### src/rtl/param_fifo.sv
// Parameterised synchronous FIFO: one inferred RAM, registered read port, sticky error flags.
// Define PARAM_FIFO_FWFT_EN for first-word-fall-through mode (head word shown before rd).
module param_fifo #(
    parameter int DATA_WIDTH  = 8,
    parameter int DEPTH       = 512,
    parameter int AFULL_LEVEL = DEPTH - 16,
    localparam int ADDR_W     = $clog2(DEPTH),
    localparam int CNT_W      = ADDR_W + 1
) (
    input  logic                  clk,
    input  logic                  reset,
    input  logic [DATA_WIDTH-1:0] data_in,
    input  logic                  wr,
    input  logic                  rd,
    output logic [DATA_WIDTH-1:0] data_out,
    output logic                  data_ready,
    output logic                  full,
    output logic                  almost_full,
    output logic [CNT_W-1:0]      count,
    output logic                  overflow,
    output logic                  underflow,
    input  logic                  clr_err
);

    if (DATA_WIDTH < 1) begin : g_bad_width
        $error("param_fifo: DATA_WIDTH must be >= 1");
    end
    if (DEPTH < 4 || (DEPTH & (DEPTH - 1)) != 0) begin : g_bad_depth
        $error("param_fifo: DEPTH must be a power of 2 and >= 4");
    end
    if (AFULL_LEVEL < 1 || AFULL_LEVEL > DEPTH) begin : g_bad_afull
        $error("param_fifo: AFULL_LEVEL must be in 1..DEPTH");
    end

    // Handshake: a write is taken when wr && !full, a read when rd && data_ready;
    // either request outside those conditions is dropped and flagged as an error.
    logic [DATA_WIDTH-1:0] mem [DEPTH];
    logic [CNT_W-1:0]      wr_ptr;
    logic [CNT_W-1:0]      rd_ptr;
    logic [CNT_W-1:0]      ram_count;
    logic                  ram_empty;
    logic                  wr_ok;
    logic                  rd_ok;
    logic                  ram_rd;

    assign ram_count = wr_ptr - rd_ptr;
    assign ram_empty = (wr_ptr == rd_ptr);
    assign wr_ok     = wr && !full && !reset;
    assign rd_ok     = rd && data_ready;

`ifdef PARAM_FIFO_FWFT_EN
    // The output register is an extra stage that is refilled whenever it is empty or being popped.
    logic out_valid;

    assign ram_rd     = !ram_empty && (!out_valid || rd_ok);
    assign data_ready = out_valid;
    assign count      = ram_count + CNT_W'(out_valid);
    assign full       = (count == CNT_W'(DEPTH));

    always_ff @(posedge clk) begin
        if (reset) begin
            out_valid <= 1'b0;
        end else if (ram_rd) begin
            out_valid <= 1'b1;
        end else if (rd_ok) begin
            out_valid <= 1'b0;
        end
    end
`else
    logic ram_full;

    assign ram_full   = (wr_ptr[ADDR_W] != rd_ptr[ADDR_W]) &&
                        (wr_ptr[ADDR_W-1:0] == rd_ptr[ADDR_W-1:0]);
    assign ram_rd     = rd_ok;
    assign data_ready = !ram_empty;
    assign count      = ram_count;
    assign full       = ram_full;
`endif

    assign almost_full = (count >= CNT_W'(AFULL_LEVEL));

    // Storage has no reset so it maps onto block RAM.
    always_ff @(posedge clk) begin
        if (wr_ok) begin
            mem[wr_ptr[ADDR_W-1:0]] <= data_in;
        end
    end

    always_ff @(posedge clk) begin
        if (reset) begin
            wr_ptr    <= '0;
            rd_ptr    <= '0;
            data_out  <= '0;
            overflow  <= 1'b0;
            underflow <= 1'b0;
        end else begin
            if (wr_ok) begin
                wr_ptr <= wr_ptr + 1'b1;
            end
            if (ram_rd) begin
                rd_ptr   <= rd_ptr + 1'b1;
                data_out <= mem[rd_ptr[ADDR_W-1:0]];
            end
            // A fresh error in the same cycle as clr_err keeps the flag set.
            overflow  <= (wr && full) || (overflow && !clr_err);
            underflow <= (rd && !data_ready) || (underflow && !clr_err);
        end
    end

endmodule

### config.mk
export PLATFORM = ihp-sg13g2
export DESIGN_NAME = param_fifo
export DESIGN_NICKNAME = d
export VERILOG_FILES = /design/src/rtl/param_fifo.sv
export SDC_FILE = /design/constraint.sdc
export NUM_CORES = 2
export LEC_CHECK = 0
export ABC_AREA = 0
export BUFFER_PORTS_ARGS = -buffer_cell sg13g2_buf_2
export CAP_MARGIN = 15
export CORE_ASPECT_RATIO = 0.6
export CORE_MARGIN = 20
export CORE_UTILIZATION = 60
export DETAILED_ROUTE_END_ITERATION = 12
export PLACE_DENSITY = 0.85
export SETUP_SLACK_MARGIN = 0.15
export SYNTH_ARGS = -nofsm -noshare
export SYNTH_HDL_FRONTEND = slang
export SYNTH_SLANG_ARGS = --single-unit
### constraint.sdc
create_clock -name clk -period 2.3 [get_ports clk]
set_clock_uncertainty 0.15 [all_clocks]
set_input_delay 0.46 -clock clk [delete_from_list [all_inputs] [get_ports clk]]
set_output_delay 0.46 -clock clk [all_outputs]
set_load 0.01 [all_outputs]
==> out/metrics.yaml <==
worstSetupPathType: "reg2out"
syn_avg_cell_area_um2: 27.66
ios: 36
die_w_mm: 1.039
cts_tree: "built"
gr-total-overflow: 0
die_h_um: 639.4
clock_sinks: 4126
clock_latency_ns: 0.53
areaGrowthSynthToFinish_pct: 22.25
vias: 127300
status: "finished with violations"
mostFrequentLayoutCell: "mux2_1"
critPathCaptureType: "primary output"
firstDrtPassIters: 5
slew_headroom: 0.7119
multi_input_comb_area_mm2: 0.1362
port_buffers: 35
start_util: 0.6063
crit_path_frequent_cell: "buf_8"
tap_cells: 0
cp_slowest_cell: "a221oi_1"
yosysUniqueCellTypes: 39
fin_setup_tns_ns: -1035.09
root_buffer: "buf_16"
pre_cts_slack_ns: -0.7551
clk_pin_slew_ns: 0.03
cap_violations: 0
viasPerCell: 6.665
row_count: 157
drive_gt1_frac: 0.1393
postPlaceCellArea_mm2: 0.4030
first_iter_violations: 8757
drc: 0
fin_crit_ns: 3.049
yosys_warnings: 1
syn_area_mm2: 0.3592
place_inst: 18290
crit_path_start_kind: "flip-flop"
rsz0062_at_grt: "true"
grt_max_degree: 17
final_cell_mix: "mux2_1 (4176), tiehi (4126), dfrbpq_1 (4122)"
cts-buffers-inserted: 653
nFillCells: 20110
fanout_violations: 10
antenna_found_initial: 3
hpwl_mm: 622.8
route.detailed.wl_per_inst_um: 45.62
first_global_vias: 132700
drtAntennaViolNets: 0
crit_fanout: 7
core-area_mm2: 0.5925
hold_viol: 0
seqCellArea_mm2: 0.2021
gp_congestion: 0.5234
critPathMaxStageDelay_ns: 0.23
synth_cells: 12990
ir_drop_mv: 18.13
setup_viol: 4119
grt_usage: 0.1609
violations: "fanout limit, setup timing"
ys_seq_area_frac: 0.5627
worst_pin_slew_ns: 0.7223
p_leak_nw: 13640
hold_path_class: "reg2reg"
path_delay_family: "simple AND/OR/NAND/NOR gates"
timing.final.ws_setup_ns: -0.7488
nets: 19060
post-route-period-util: 1.326
finish.instance_area_mm2: 0.4391
power_per_cell_area_mw_per_mm2: 420.4
path_buf_inv: 5
path_cells: "inv_1 > buf_16 > buf_8 > nand2_1 > nor4_1 > nor3_2 > nand4_1 > nand4_1 > a221oi_1 > xnor2_1 > a21o_2 > buf_8 > buf_8"
grt_pass1_wl_mm: 1215
drv_slew: 0
clock_path_buffers: 4
synth_seq_cells: 4126
arrival_ns: 2.44
fin_cells: 19110
die_area_mm2: 0.6642
routed_wl_mm: 871.7
h-tree-depth: 7
max_freq_ghz: 0.3280
worstPathRequired_ns: 1.69
where the power goes:
| group | switching [W] | total (W) | internal (W) |
|---|---|---|---|
| clock | 0.0232 | 0.0682 | 0.0450 |
| sequential | 0.000169 | 0.0978 | 0.0976 |
| combinational | 0.00743 | 0.0186 | 0.0112 |
| total | 0.0308 | 0.185 | 0.154 |
Yosys cell counts, drive strengths merged:
cell | number | share of area
nand4 | 26 | 0.00079
dfrbpq | 4126 | 0.56
nand2 | 408 | 0.0098
a21o | 24 | 0.00085
tiehi | 1 | 0.000020
inv | 19 | 0.00030
nor3 | 64 | 0.0017
nand3 | 90 | 0.0023
and2 | 32 | 0.00081
nand3b | 5 | 0.00018
xor2 | 13 | 0.00053
nor2 | 410 | 0.0094
and3 | 4 | 0.00014
a21oi | 73 | 0.0019
or4 | 6 | 0.00024
mux4 | 1078 | 0.11
and4 | 2 | 0.000081
o21ai | 276 | 0.0070
a22oi | 108 | 0.0033
a221oi | 83 | 0.0034
mux2 | 4178 | 0.21
or2 | 27 | 0.00069
buf | 1586 | 0.059
nor2b | 23 | 0.00058
xnor2 | 28 | 0.0011
nor4 | 34 | 0.0011
nand2b | 255 | 0.0064
or3 | 10 | 0.00035
through the flow:
stage / util / hold slack, ns / power [W]
after floorplan: - / 0.1467 / 0.1116
after global placement: 0.6801 / 0.1560 / 0.1154
after detailed placement: 0.6802 / 0.1574 / 0.1156
after CTS: 0.7383 / 0.02831 / 0.1830
after global routing: 0.7411 / 0.005690 / 0.1871
final: 0.7412 / 0.1631 / 0.1846
cell type report:
type | count | share of cell area
Antenna cell | 6 | 0.00007437
Clock buffer | 713 | 0.07365
Clock inverter | 1 | 0.00001653
Inverter | 19 | 0.0002562
Multi-Input combinational cell | 7257 | 0.3102
Sequential cell | 4126 | 0.4603
Tie cell | 4126 | 0.06819
Timing Repair Buffer | 2860 | 0.08727
routing by layer:
metal   track usage  wire, um  vias up
Metal4      0.01140     45820      376
Metal1            -         -    59860
Metal5     0.005672     11530        -
Metal3       0.2874    421100     4964
Metal2       0.3435    393300    62150
cells by family (layout without fill, tap and decap cells):
kind of cell / after synthesis / after routing / share of synthesized area
compound gates: 564 / 564 / 0.01631
xor+xnor: 41 / 41 / 0.001657
buf+inv: 1605 / 3593 / 0.05942
flops: 4126 / 4126 / 0.5627
mux: 5256 / 5256 / 0.3254
other cells: 1 / 4132 / 0.00002020
simple gates: 1396 / 1396 / 0.03454
repair_timing:
action                                  4_1_cts  5_1_grt
hold buffers                                  6        1
resized for setup                           194      158
endpoints found under the setup margin     4114     4137
setup buffers                                51       44
pin swaps                                    73       69
endpoints found under the hold margin         5        3
registers in the layout, indices dropped and copies added (netlist names):
signal	cells
overflow	1
underflow	1
rd_ptr	10
mem	4096
wr_ptr	10
data_out	8
worst paths after layout:
kind	start	to	slack [ns]	cells past startpoint
setup reg to reg	rd_ptr[0]	data_out[3]	-0.57	14
setup / recovery	rd_ptr[3]	almost_full	-0.75	13
hold / removal	mem[483][4]	mem[483][4]	0.16	1
hold reg to reg	mem[483][4]	mem[483][4]	0.16	1
No activity file was read; power rests on OpenSTA's default activity.
